===== src/rtl/bcd_stopwatch.sv =====
// bcd_stopwatch
//   Decimal stopwatch that feeds the per-digit seven-segment decoders.
//   A prescaler divides clk down to a count tick. Each tick advances a
//   ripple-carry BCD counter. A rising edge on start_stop toggles between
//   running and stopped, and clear returns everything to zero.
//
// Ports
//   clk         in   1          system clock, rising edge
//   reset       in   1          asynchronous, active-high reset
//   start_stop  in   1          debounced level; each rising edge toggles run/stop
//   clear       in   1          synchronous clear of count, prescaler and overflow
//   digits      out  4*DIGITS   per-digit codes, [3:0] = least significant digit;
//                               0-9, or 4'hF for a blanked leading zero
//   running     out  1          high while the stopwatch is running
//   overflow    out  1          sticky flag, set when the count wraps from all 9s to 0
module bcd_stopwatch #(
    parameter int DIGITS   = 4,
    parameter int TICK_DIV = 500000,
    parameter int BLANK_LZ = 1
) (
    input  logic                  clk,
    input  logic                  reset,
    input  logic                  start_stop,
    input  logic                  clear,
    output logic [4*DIGITS-1:0]   digits,
    output logic                  running,
    output logic                  overflow
);

    localparam int            PW      = $clog2(TICK_DIV);
    localparam logic [PW-1:0] PRE_MAX = PW'(TICK_DIV - 1);
    localparam logic [PW-1:0] PRE_ONE = PW'(1);

    typedef enum logic {
        ST_STOP = 1'b0,
        ST_RUN  = 1'b1
    } state_t;

    state_t                state_q, state_d;
    logic [PW-1:0]         pre_q, pre_d;
    logic [4*DIGITS-1:0]   count_q, count_d;
    logic                  ovf_q, ovf_d;
    logic                  running_q, running_d;
    logic                  prev_ss_q;

    logic                  ss_edge_s;
    logic [4*DIGITS-1:0]   count_inc_s;
    logic                  wrap_s;
    logic                  carry_s;
    logic                  lz_s;
    logic [4*DIGITS-1:0]   digits_s;

    // BCD increment of the registered count; wrap_s flags all 9s rolling to 0.
    always_comb begin
        carry_s     = 1'b1;
        count_inc_s = count_q;
        for (int i = 0; i < DIGITS; i++) begin
            if (carry_s) begin
                if (count_q[4*i +: 4] == 4'd9) begin
                    count_inc_s[4*i +: 4] = 4'd0;
                end else begin
                    count_inc_s[4*i +: 4] = count_q[4*i +: 4] + 4'd1;
                    carry_s               = 1'b0;
                end
            end else begin
                count_inc_s[4*i +: 4] = count_q[4*i +: 4];
            end
        end
        wrap_s = carry_s;
    end

    // Next-state logic: clear beats a start_stop edge, which beats a tick.
    // An edge cycle never advances the prescaler, so the cycle leaving RUN has no tick.
    always_comb begin
        ss_edge_s = start_stop & ~prev_ss_q;
        state_d   = state_q;
        pre_d     = pre_q;
        count_d   = count_q;
        ovf_d     = ovf_q;
        if (clear) begin
            state_d = ST_STOP;
            pre_d   = '0;
            count_d = '0;
            ovf_d   = 1'b0;
        end else if (ss_edge_s) begin
            case (state_q)
                ST_STOP: state_d = ST_RUN;
                ST_RUN:  state_d = ST_STOP;
                default: state_d = ST_STOP;
            endcase
        end else if (state_q == ST_RUN) begin
            if (pre_q == PRE_MAX) begin
                pre_d   = '0;
                count_d = count_inc_s;
                if (wrap_s) begin
                    ovf_d = 1'b1;
                end else begin
                    ovf_d = ovf_q;
                end
            end else begin
                pre_d = pre_q + PRE_ONE;
            end
        end else begin
            pre_d = pre_q;
        end
        running_d = (state_d == ST_RUN);
    end

    // State, prescaler, count and registered status outputs.
    always_ff @(posedge clk or posedge reset) begin
        if (reset) begin
            state_q   <= ST_STOP;
            pre_q     <= '0;
            count_q   <= '0;
            ovf_q     <= 1'b0;
            running_q <= 1'b0;
            prev_ss_q <= 1'b0;
        end else begin
            state_q   <= state_d;
            pre_q     <= pre_d;
            count_q   <= count_d;
            ovf_q     <= ovf_d;
            running_q <= running_d;
            prev_ss_q <= start_stop;
        end
    end

    // Leading-zero blanking: scanning from the top, a digit blanks while it and
    // every digit above it are zero. Digit 0 always shows.
    always_comb begin
        lz_s     = 1'b1;
        digits_s = count_q;
        for (int i = DIGITS - 1; i >= 1; i--) begin
            lz_s = lz_s & (count_q[4*i +: 4] == 4'd0);
            if ((BLANK_LZ != 0) && lz_s) begin
                digits_s[4*i +: 4] = 4'hF;
            end else begin
                digits_s[4*i +: 4] = count_q[4*i +: 4];
            end
        end
    end

    assign digits   = digits_s;
    assign running  = running_q;
    assign overflow = ovf_q;

endmodule


===== config.mk =====
export PLATFORM = asap7
export DESIGN_NAME = bcd_stopwatch
export DESIGN_NICKNAME = d
export VERILOG_FILES = /design/src/rtl/bcd_stopwatch.sv
export SDC_FILE = /design/constraint.sdc
export NUM_CORES = 1
export LEC_CHECK = 0
export ABC_AREA = 1
export ABC_CLOCK_PERIOD_IN_PS = 578
export BUFFER_PORTS_ARGS = -buffer_cell BUFx2_ASAP7_75t_R
export CAP_MARGIN = 5
export CORE_MARGIN = 3
export CORE_UTILIZATION = 45
export CORNER = WC
export DETAILED_ROUTE_END_ITERATION = 10
export GPL_ROUTABILITY_DRIVEN = 0
export PLACE_DENSITY = 0.67
export SYNTH_ARGS = -nofsm -noshare
export SYNTH_HDL_FRONTEND = slang
export SYNTH_SLANG_ARGS = --single-unit

===== constraint.sdc =====
# times in ps, capacitances in fF
create_clock -name clk -period 578 [get_ports clk]
set_input_delay 86.7 -clock clk [delete_from_list [all_inputs] [get_ports clk]]
set_output_delay 86.7 -clock clk [all_outputs]
set_load 0.5 [all_outputs]

==> reports/metrics.yaml, run 1 <==
p_comb_share_pct: 28.3
intPower_mw: 0.05733
instances_no_fill: 459
slew_headroom_pct: 43.87
tightest_slew_ps: 179.6
power_leakage_nw: 465.1
grt_first_pass_wirelength_um: 1290
hold_class: "in2reg"
wire_per_inst_um: 1.697
yosysWarnings: 1
track_usage_pct: 3.917
crit_fanout: 8
drt_iter0_markers: 49
finalCritPeriodShare_pct: 96.27
r2r-start: "pre_q[14]"
fill_cells: 514
finalCriticalPeriod_ps: 556.5
synth.avg_cell_area_sq_um: 0.1286
power_density_nw_per_um2: 2078
ir_drop_v: 0.001113
fin_skew_ps: 11.12
setup_violations: 0
first_pass_iters: 2
p_sw_share_pct: 41.16
clk_latency_ps: 84
yosysUniqueCellTypes: 34
n_antenna_cell: 0
clk_pin_slew_ps: 64
critPathRequiredTime_ps: 491
grt_max_degree: 26
end_kind: "primary output"
clock.fmax_mhz: 1797
holdWs_ps: 19.55
hold_viol: 0
route.detailed.drc: 0
drt.antenna.violating_nets: 0
first_global_vias: 2665
crit_end: "digits[8]"
critPathArrivalTime_ps: 470
utilization_pct: 51.75
synth_top_area_cell: "DFFASRHQNx1"
synth_seq_cells: 38
cap_violations: 0
dp.cells: 446
die_area_sq_um: 247.2
r2r_cells: 8
synth_top_cells_by_area: "DFFASRHQNx1, NAND2x1, NOR2x1"
p_switching_mw: 0.04043
clock_power_share_pct: 31.6
dieWidth_um: 15.72
cp-start-kind: "flop"
cts-htree-levels: 2
dp_hpwl_um: 612.5
syn_inst: 331
cts_buffers: 5
path_class: "reg2out"
drive_above_1_share_pct: 20.82
boundaryPins: 22
clockRootBuffer: "BUFx2"
via_count: 2882
synth_top_area_share_pct: 33.85
areaGrowthSynthToFinish_pct: 11.07
clock-sinks: 38
initial_utilization_pct: 46.59
rr_endpoint: "count_q[5]"
gr-total-overflow: 0
postRouteWirelength_um: 779
fp.dieH_um: 15.72
r2r_slack_ps: 88
pwr-share-seq_pct: 40.2
rows: 35
syn_area_sq_um: 42.56
io_buffers: 21
clock_path_buffers: 2
multi_input_area_sq_um: 23.95
seq_area_sq_um: 14.41
nets: 392
final-max-slew-violation-count: 0
cts_tree: "built"
startpoint: "count_q[12]"
core_area_sq_um: 91.34
status: "completed"
via_per_inst: 6.279
ys_seq_area_share_pct: 33.85
[per-stage QoR]
step / TNS (ps) / power (mW) / setup WS (ps) / instance area, sq um
3_5_place_dp: 0 / 0.06806 / 90.99 / 46.28
5_1_grt: -1.562 / 0.1034 / -1.562 / 47.27
4_1_cts: 0 / 0.09921 / 7.469 / 47.05
2_1_floorplan: 0 / 0.06166 / 149.3 / 44.18
6_report: 0 / 0.09823 / 21.54 / 47.27
3_3_place_gp: 0 / 0.06789 / 97.27 / 46.28
[worst min-delay path by stage]
| stage | start | end | cells past startpoint |
|---|---|---|---|
| detailed placement | overflow | overflow | 1 |
| finish | start_stop | prev_ss_q | 2 |
| global route | start_stop | prev_ss_q | 2 |
| floorplan | start_stop | prev_ss_q | 0 |
| global placement | overflow | overflow | 1 |
| CTS | start_stop | prev_ss_q | 2 |
[worst max-delay path: stages (launching register included)]
cell	delay, ps
DFFASRHQNx1	112
AND2x2	43
INVx1	16
OR3x1	58
OR4x2	97
NAND2x1	27
BUFx2	34
[final cells by class]
type / instances / share of cell area [%]
Multi-Input combinational cell: 226 / 50.68
Sequential cell: 38 / 30.47
Inverter: 50 / 5.182
Timing Repair Buffer: 29 / 4.534
Tap cell: 70 / 4.318
Tie cell: 38 / 3.516
Clock buffer: 5 / 0.7711
Clock inverter: 3 / 0.5244
[Yosys cell counts (all sizes together)]
cell type,n
TIEHI,1
AO22,1
DFFASRHQN,38
NAND3,15
OR3,8
AO32,1
NOR3,5
OAI21,24
AO21,16
BUF,16
AND2,11
AOI21,10
NOR2,38
INV,50
OR2,1
AND4,1
AND3,14
XOR2,4
AOI211,2
OR4,1
OA21,9
OAI22,4
OA211,1
NAND2,59
AOI221,1
[cells in the final DEF (no fill, tap or decap), drive strengths merged, types with 2 or more instances in the layout]
cell	instances
DFFASRHQN	38
OA21	9
XOR2	4
AND2	11
INV	53
OR3	8
NOR3	5
NAND2	59
BUF	34
AO21	16
NAND3	15
OAI21	24
AOI211	2
AND3	14
TIEHI	38
AOI21	10
OAI22	4
NOR2	38
[power by group through the flow]
stage	logic, mW	registers, mW	clock network, mW
after floorplan	0.0209	0.0408	0
after CTS	0.0276	0.0396	0.0320
after global placement	0.0269	0.0410	0
after global routing	0.0302	0.0396	0.0337
after detailed placement	0.0271	0.0410	0
final	0.0278	0.0394	0.0310
[layer usage]
layer	up-vias	wire [um]	global-route usage, %
M1	1128	-	-
M2	1603	302	8.793
M3	134	401	8.189
M4	17	62	1.172
M5	0	12	0.6758
M6	0	0	0
M7	-	0	0
[sequential cells by signal, indices dropped and copies added (netlist names)]
register	cells
overflow	1
running	1
pre_q	19
prev_ss_q	1
count_q	16
[kinds of logic after synthesis]
logic type / count (synthesis) / synth area share [%]
buffers and inverters: 66 / 9.798
DFF: 38 / 33.85
and+or+nand+nor: 153 / 36.45
AOI/OAI and AO/OA: 69 / 18.29
xor gates and xnor gates: 4 / 1.507
other: 1 / 0.1028
[what timing repair did]
item | 4_1_cts | 5_1_grt
hold buffers | 1 | 0
resized for setup | 1 | 0
hold endpoints to repair | 1 | 0
setup buffers | 1 | 3
endpoints found under the setup margin | 8 | 8
No activity file was read; power rests on OpenSTA's default activity.
==> run 2: changes to the inputs <==
==> constraint.sdc (replaced) <==
# times in ps, capacitances in fF
create_clock -name clk -period 578 [get_ports clk]
set_input_delay 173.4 -clock clk [delete_from_list [all_inputs] [get_ports clk]]
set_output_delay 173.4 -clock clk [all_outputs]
set_load 0.5 [all_outputs]
==> reports/metrics.yaml, run 2 (same netlist as run 1, synthesis figures left out) <==
initial_utilization_pct: 46.59  # unchanged
p_switching_mw: 0.03886  # -3.9%
io_buffers: 21  # unchanged
r2r_cells: 8  # unchanged
utilization_pct: 52.74  # +0.99 points
multi_input_area_sq_um: 23.95  # unchanged
intPower_mw: 0.06834  # +19%
boundaryPins: 22  # unchanged
crit_fanout: 8  # unchanged
die_area_sq_um: 247.2  # unchanged
areaGrowthSynthToFinish_pct: 13.19
wire_per_inst_um: 1.685  # -0.70%
slew_headroom_pct: 19.51  # -24 points
crit_chain: "AND2x2, INVx2, OR3x1, OR4x2, NAND2x1, BUFx3"
n_antenna_cell: 0  # unchanged
status: "complete, but fails checks"
cts_tree: "built"
finalCritPeriodShare_pct: 103.9  # +7.6 points
first_global_vias: 2687  # +0.83%
core_area_sq_um: 91.34  # unchanged
largest_register: "pre_q"
fp.dieH_um: 15.72  # unchanged
power_density_nw_per_um2: 2235  # +7.6%
final-max-slew-violation-count: 0  # unchanged
cap_violations: 0  # unchanged
fin_skew_ps: 8.868  # -2.250 ps
drive_above_1_share_pct: 22.67  # +1.8 points
slowest_delay_ps: 95  # -17 ps
dieWidth_um: 15.72  # unchanged
dp_slack_ps: 36.07  # -54.92 ps
postRouteWirelength_um: 787  # +1.0%
holdCritStartpoint: "overflow"
via_count: 2855  # -0.94%
rsz0062_at_grt: "true"
drt.antenna.violating_nets: 0  # unchanged
cp-start-kind: "flop"
cts-htree-levels: 2  # unchanged
rr_endpoint: "count_q[5]"
clockRootBuffer: "BUFx2"
finalCriticalPeriod_ps: 600.3  # +43.88 ps
r2r-start: "pre_q[12]"
track_usage_pct: 3.924  # +0.0077 points
path_class: "reg2out"
clock-sinks: 38  # unchanged
r2r_slack_ps: 102  # +14 ps
failed_checks: "negative setup slack"
hold_buffers: 0  # -1
end_kind: "primary output"
first_pass_iters: 4  # +2
hold_end: "overflow"
p_sw_share_pct: 36.09  # -5.1 points
tightest_slew_ps: 257.6  # +77.95 ps
clk_latency_ps: 80  # -4 ps
place_area_sq_um: 46.99  # +1.5%
nets: 400  # +2.0%
grt_first_pass_wirelength_um: 1281  # -0.70%
dp_hpwl_um: 618.1  # +0.91%
fin_ws_ps: -22.34  # -43.88 ps
pwr-share-seq_pct: 36.6  # -3.6 points
seq_area_sq_um: 14.41  # unchanged
clk_pin_slew_ps: 52  # -11 ps
hold_depth: 1  # -1
route.detailed.drc: 0  # unchanged
largest_register_ffs: 19  # unchanged
final_cell_mix: "NAND2x1, INVx1, DFFASRHQNx1, TIEHIx1"
ir_drop_v: 0.0007492  # -33%
cpMaxStageDelayCell: "DFFASRHQNx1"
grt_max_degree: 39  # +50%
clock.fmax_mhz: 1666  # -7.3%
rows: 35  # unchanged
clock_path_buffers: 2  # unchanged
final_common_cell: "NAND2x1"
biggestRegsByFlops: "pre_q (19), count_q (16)"
via_per_inst: 6.113  # -2.6%
critPathRequiredTime_ps: 405  # -87 ps
p_comb_share_pct: 28.1  # -0.2 points
clock_power_share_pct: 35.3  # +3.7 points
gr-total-overflow: 0  # unchanged
final_cell_area_sq_um: 48.17  # +1.9%
setup_violations: 8  # +8
hold_class: "reg2reg"
critPathArrivalTime_ps: 427  # -43 ps
fill_cells: 517  # +0.58%
drt_iter0_markers: 47  # -4.1%
cts_buffers: 5  # unchanged
hold_viol: 0  # unchanged
p_total_mw: 0.1077  # +9.6%
power_leakage_nw: 484.5  # +4.2%
-- run 2: metrics by stage --
stage,instances,hold slack (ps),setup TNS [ps]
2_1_floorplan,368,80.93,0
3_3_place_gp,456,84.41,0
3_5_place_dp,456,86.03,0
4_1_cts,467,81.56,-279.0
5_1_grt,467,76.12,-360.4
6_report,467,83.76,-162.4
-- run 2: how the worst max path moves through the flow --
stage | start | to
global route | count_q[12] | digits[8]
CTS | count_q[12] | digits[9]
global placement | count_q[15] | digits[9]
floorplan | count_q[13] | digits[4]
detailed placement | count_q[15] | digits[9]
finish | count_q[12] | digits[9]
-- run 2: critical path, delay by kind of cell (launching register included) --
kind / cells / cell delay (ps)
buffers and inverters: 2 / 44
flip-flops: 1 / 95
AND/OR/NAND/NOR: 4 / 209
-- run 2: metal layers --
| layer | wire length (um) | vias up | track usage, % | share of wire, % |
|---|---|---|---|---|
| M4 | 56 | 18 | 1.188 | 7.1 |
| M1 | - | 1144 | - | - |
| M2 | 321 | 1589 | 9.010 | 41 |
| M7 | 0 | - | 0 | 0 |
| M5 | 13 | 0 | 0.7723 | 1.7 |
| M3 | 396 | 104 | 7.948 | 50 |
| M6 | 0 | 0 | 0 | 0 |
-- run 2: power groups by stage --
stage | registers [mW] | logic (mW) | clock network [mW]
3_3_place_gp | 0.0405 | 0.0287 | 0
5_1_grt | 0.0395 | 0.0327 | 0.0410
2_1_floorplan | 0.0408 | 0.0209 | 0
6_report | 0.0394 | 0.0303 | 0.0380
4_1_cts | 0.0394 | 0.0313 | 0.0391
3_5_place_dp | 0.0406 | 0.0289 | 0
-- run 2: repair_timing --
item                                    CTS  global route
endpoints found under the setup margin    8             8
setup buffers                             3             0
gates resized for setup                  10             0
pin swaps                                 6             4
-- run 2: cell type report --
type,count,share of cell area (%)
well taps,70,4.237
inverters,50,5.115
clock buffers,8,1.695
repair buffers,37,5.872
tie cells,38,3.450
flip-flops and latches,38,29.90
multi-input cells,226,49.73
==> run 3: changes to the inputs <==
- CORE_UTILIZATION: 45 -> 30
- PLACE_DENSITY: 0.67 -> 0.48
==> reports/metrics.yaml, run 3 (same netlist as run 1, synthesis figures left out) <==
clockRootBuffer: "BUFx4"
via_per_inst: 5.876  # -3.9%
track_usage_pct: 3.426  # -0.50 points
hold_end: "overflow"
p_comb_share_pct: 27.0  # -1.1 points
die_area_sq_um: 320.8  # +30%
via_count: 2838  # -0.60%
biggestRegsByFlops: "pre_q (19), count_q (16)"
clock.fmax_mhz: 1662  # -0.20%
path_class: "reg2out"
initial_utilization_pct: 30.86  # -16 points
rows: 43  # +23%
ir_drop_v: 0.001135  # +52%
first_pass_iters: 3  # -1
final_cell_mix: "NAND2x1, INVx1, DFFASRHQNx1, TIEHIx1, NOR2x1"
path_delay_family: "simple AND/OR/NAND/NOR gates"
critPathRequiredTime_ps: 405  # about the same
setup_violations: 8  # unchanged
finalCriticalPeriod_ps: 601.5  # +1.186 ps
r2r_cells: 9  # +1
boundaryPins: 22  # unchanged
final-max-slew-violation-count: 0  # unchanged
final_common_cell: "NAND2x1"
clk_latency_ps: 84  # +4 ps
crit_chain: "AND2x2, INVx2, OR3x1, OR4x2, NAND2x1, BUFx3"
nets: 400  # unchanged
hold_buffers: 0  # unchanged
clock_path_buffers: 2  # unchanged
r2r_slack_ps: 102  # about the same
path_buf_inv: 2  # unchanged
p_switching_mw: 0.04012  # +3.2%
power_leakage_nw: 490.1  # +1.1%
largest_register: "pre_q"
holdCritStartpoint: "overflow"
largest_register_ffs: 19  # unchanged
io_buffers: 21  # unchanged
wire_per_inst_um: 1.805  # +7.1%
failed_checks: "negative setup slack"
grt_max_degree: 26  # -33%
postRouteWirelength_um: 872  # +11%
cts_tree: "built"
hold_class: "reg2reg"
end_kind: "primary output"
cpMaxStageDelayCell: "OR4x2"
clock-sinks: 38  # unchanged
first_global_vias: 2643  # -1.6%
cp-start-kind: "flop"
cts-htree-levels: 2  # unchanged
critPathArrivalTime_ps: 428  # about the same
drt_iter0_markers: 43  # -8.5%
fin_skew_ps: 5.430  # -3.438 ps
drt.antenna.violating_nets: 0  # unchanged
tightest_slew_ps: 175.4  # -82.15 ps
cts_buffers: 5  # unchanged
areaGrowthSynthToFinish_pct: 14.77
fin_ws_ps: -23.53  # -1.186 ps
status: "complete, but fails checks"
power_density_nw_per_um2: 2355  # +5.3%
cap_violations: 0  # unchanged
dp_hpwl_um: 675.8  # +9.3%
rsz0062_at_grt: "true"
finalCritPeriodShare_pct: 104.1  # +0.21 points
n_antenna_cell: 0  # unchanged
clock_power_share_pct: 38.7  # +3.4 points
pwr-share-seq_pct: 34.3  # -2.3 points
dieWidth_um: 17.91  # +14%
rr_endpoint: "overflow"
drive_above_1_share_pct: 22.67  # unchanged
holdWs_ps: 86.91  # +3.157 ps
intPower_mw: 0.07441  # +8.9%
fp.dieH_um: 17.91  # +14%
crit_fanout: 8  # unchanged
gr-total-overflow: 0  # unchanged
p_sw_share_pct: 34.88  # -1.2 points
cp.depth: 6  # unchanged
hold_viol: 0  # unchanged
fill_cells: 700  # +35%
slew_headroom_pct: 45.18  # +26 points
slowest_delay_ps: 94  # about the same
hold_depth: 1  # unchanged
r2r-start: "count_q[0]"
clk_pin_slew_ps: 36  # -16 ps
core_area_sq_um: 137.9  # +51%
startpoint: "count_q[13]"
route.detailed.drc: 0  # unchanged
grt_first_pass_wirelength_um: 1399  # +9.2%
p_total_mw: 0.1150  # +6.8%
[run 3: changes by cell type in the layout (fill, tap and decap cells not counted)]
cell | before | now
BUFx2 | 34 | 27
BUFx3 | 9 | 10
BUFx4 | 0 | 5
BUFx5 | 0 | 1
[run 3: what timing repair did]
action | in CTS | in global routing
resized for setup | 10 | 0
setup buffers | 3 | 2
endpoints found under the setup margin | 8 | 8
pin swaps | 6 | 6
[run 3: cell type report]
cell class | count | area, sq um | share of cell area, %
inverters | 50 | 2.464 | 5.045
well taps | 86 | 2.508 | 5.134
tie cells | 38 | 1.662 | 3.403
repair buffers | 37 | 2.887 | 5.910
clock buffers | 8 | 0.9623 | 1.970
multi-input cells | 226 | 23.95 | 49.04
flip-flops and latches | 38 | 14.41 | 29.49
[run 3: power groups by stage]
stage / clock network, mW / registers, mW / logic (mW)
floorplan: 0 / 0.0408 / 0.0209
global placement: 0 / 0.0405 / 0.0289
detailed placement: 0 / 0.0405 / 0.0290
CTS: 0.0459 / 0.0394 / 0.0318
global route: 0.0486 / 0.0395 / 0.0338
finish: 0.0445 / 0.0395 / 0.0311
[run 3: worst reg2reg max path: cells and delay by family, from the launching register on]
| kind | cells | stage delay [ps] |
|---|---|---|
| AO/OA/AOI/OAI | 2 | 88 |
| buffers and inverters | 2 | 58 |
| flip-flops | 1 | 139 |
| AND/OR/NAND/NOR | 5 | 163 |
[run 3: worst max path at each step]
| stage | slack, ps | endpoint |
|---|---|---|
| detailed placement | 40 | digits[6] |
| floorplan | 64 | digits[4] |
| global route | -47 | digits[9] |
| global placement | 45 | digits[9] |
| CTS | -41 | digits[9] |
| finish | -24 | digits[9] |
[run 3: routing by layer]
metal / up-vias / global-route usage [%] / wire length, um
M3: 74 / 6.782 / 433
M7: - / 0 / 0
M2: 1603 / 7.738 / 385
M1: 1144 / - / -
M6: 0 / 0 / 0
M4: 17 / 1.264 / 39
M5: 0 / 0.7728 / 15
[run 3: through the flow]
| stage | util (%) | setup TNS [ps] | area [sq um] | instances | worst slack (ps) |
|---|---|---|---|---|---|
| final | 35.41 | -174.7 | 48.84 | 483 | -23.53 |
| after global routing | 35.41 | -347.8 | 48.84 | 483 | -46.64 |
| after global placement | 34.34 | 0 | 47.37 | 470 | 44.62 |
| after floorplan | - | 0 | 44.18 | 368 | 63.63 |
| after CTS | 35.31 | -300.7 | 48.70 | 481 | -41.12 |
| after detailed placement | 34.34 | 0 | 47.37 | 470 | 40.01 |
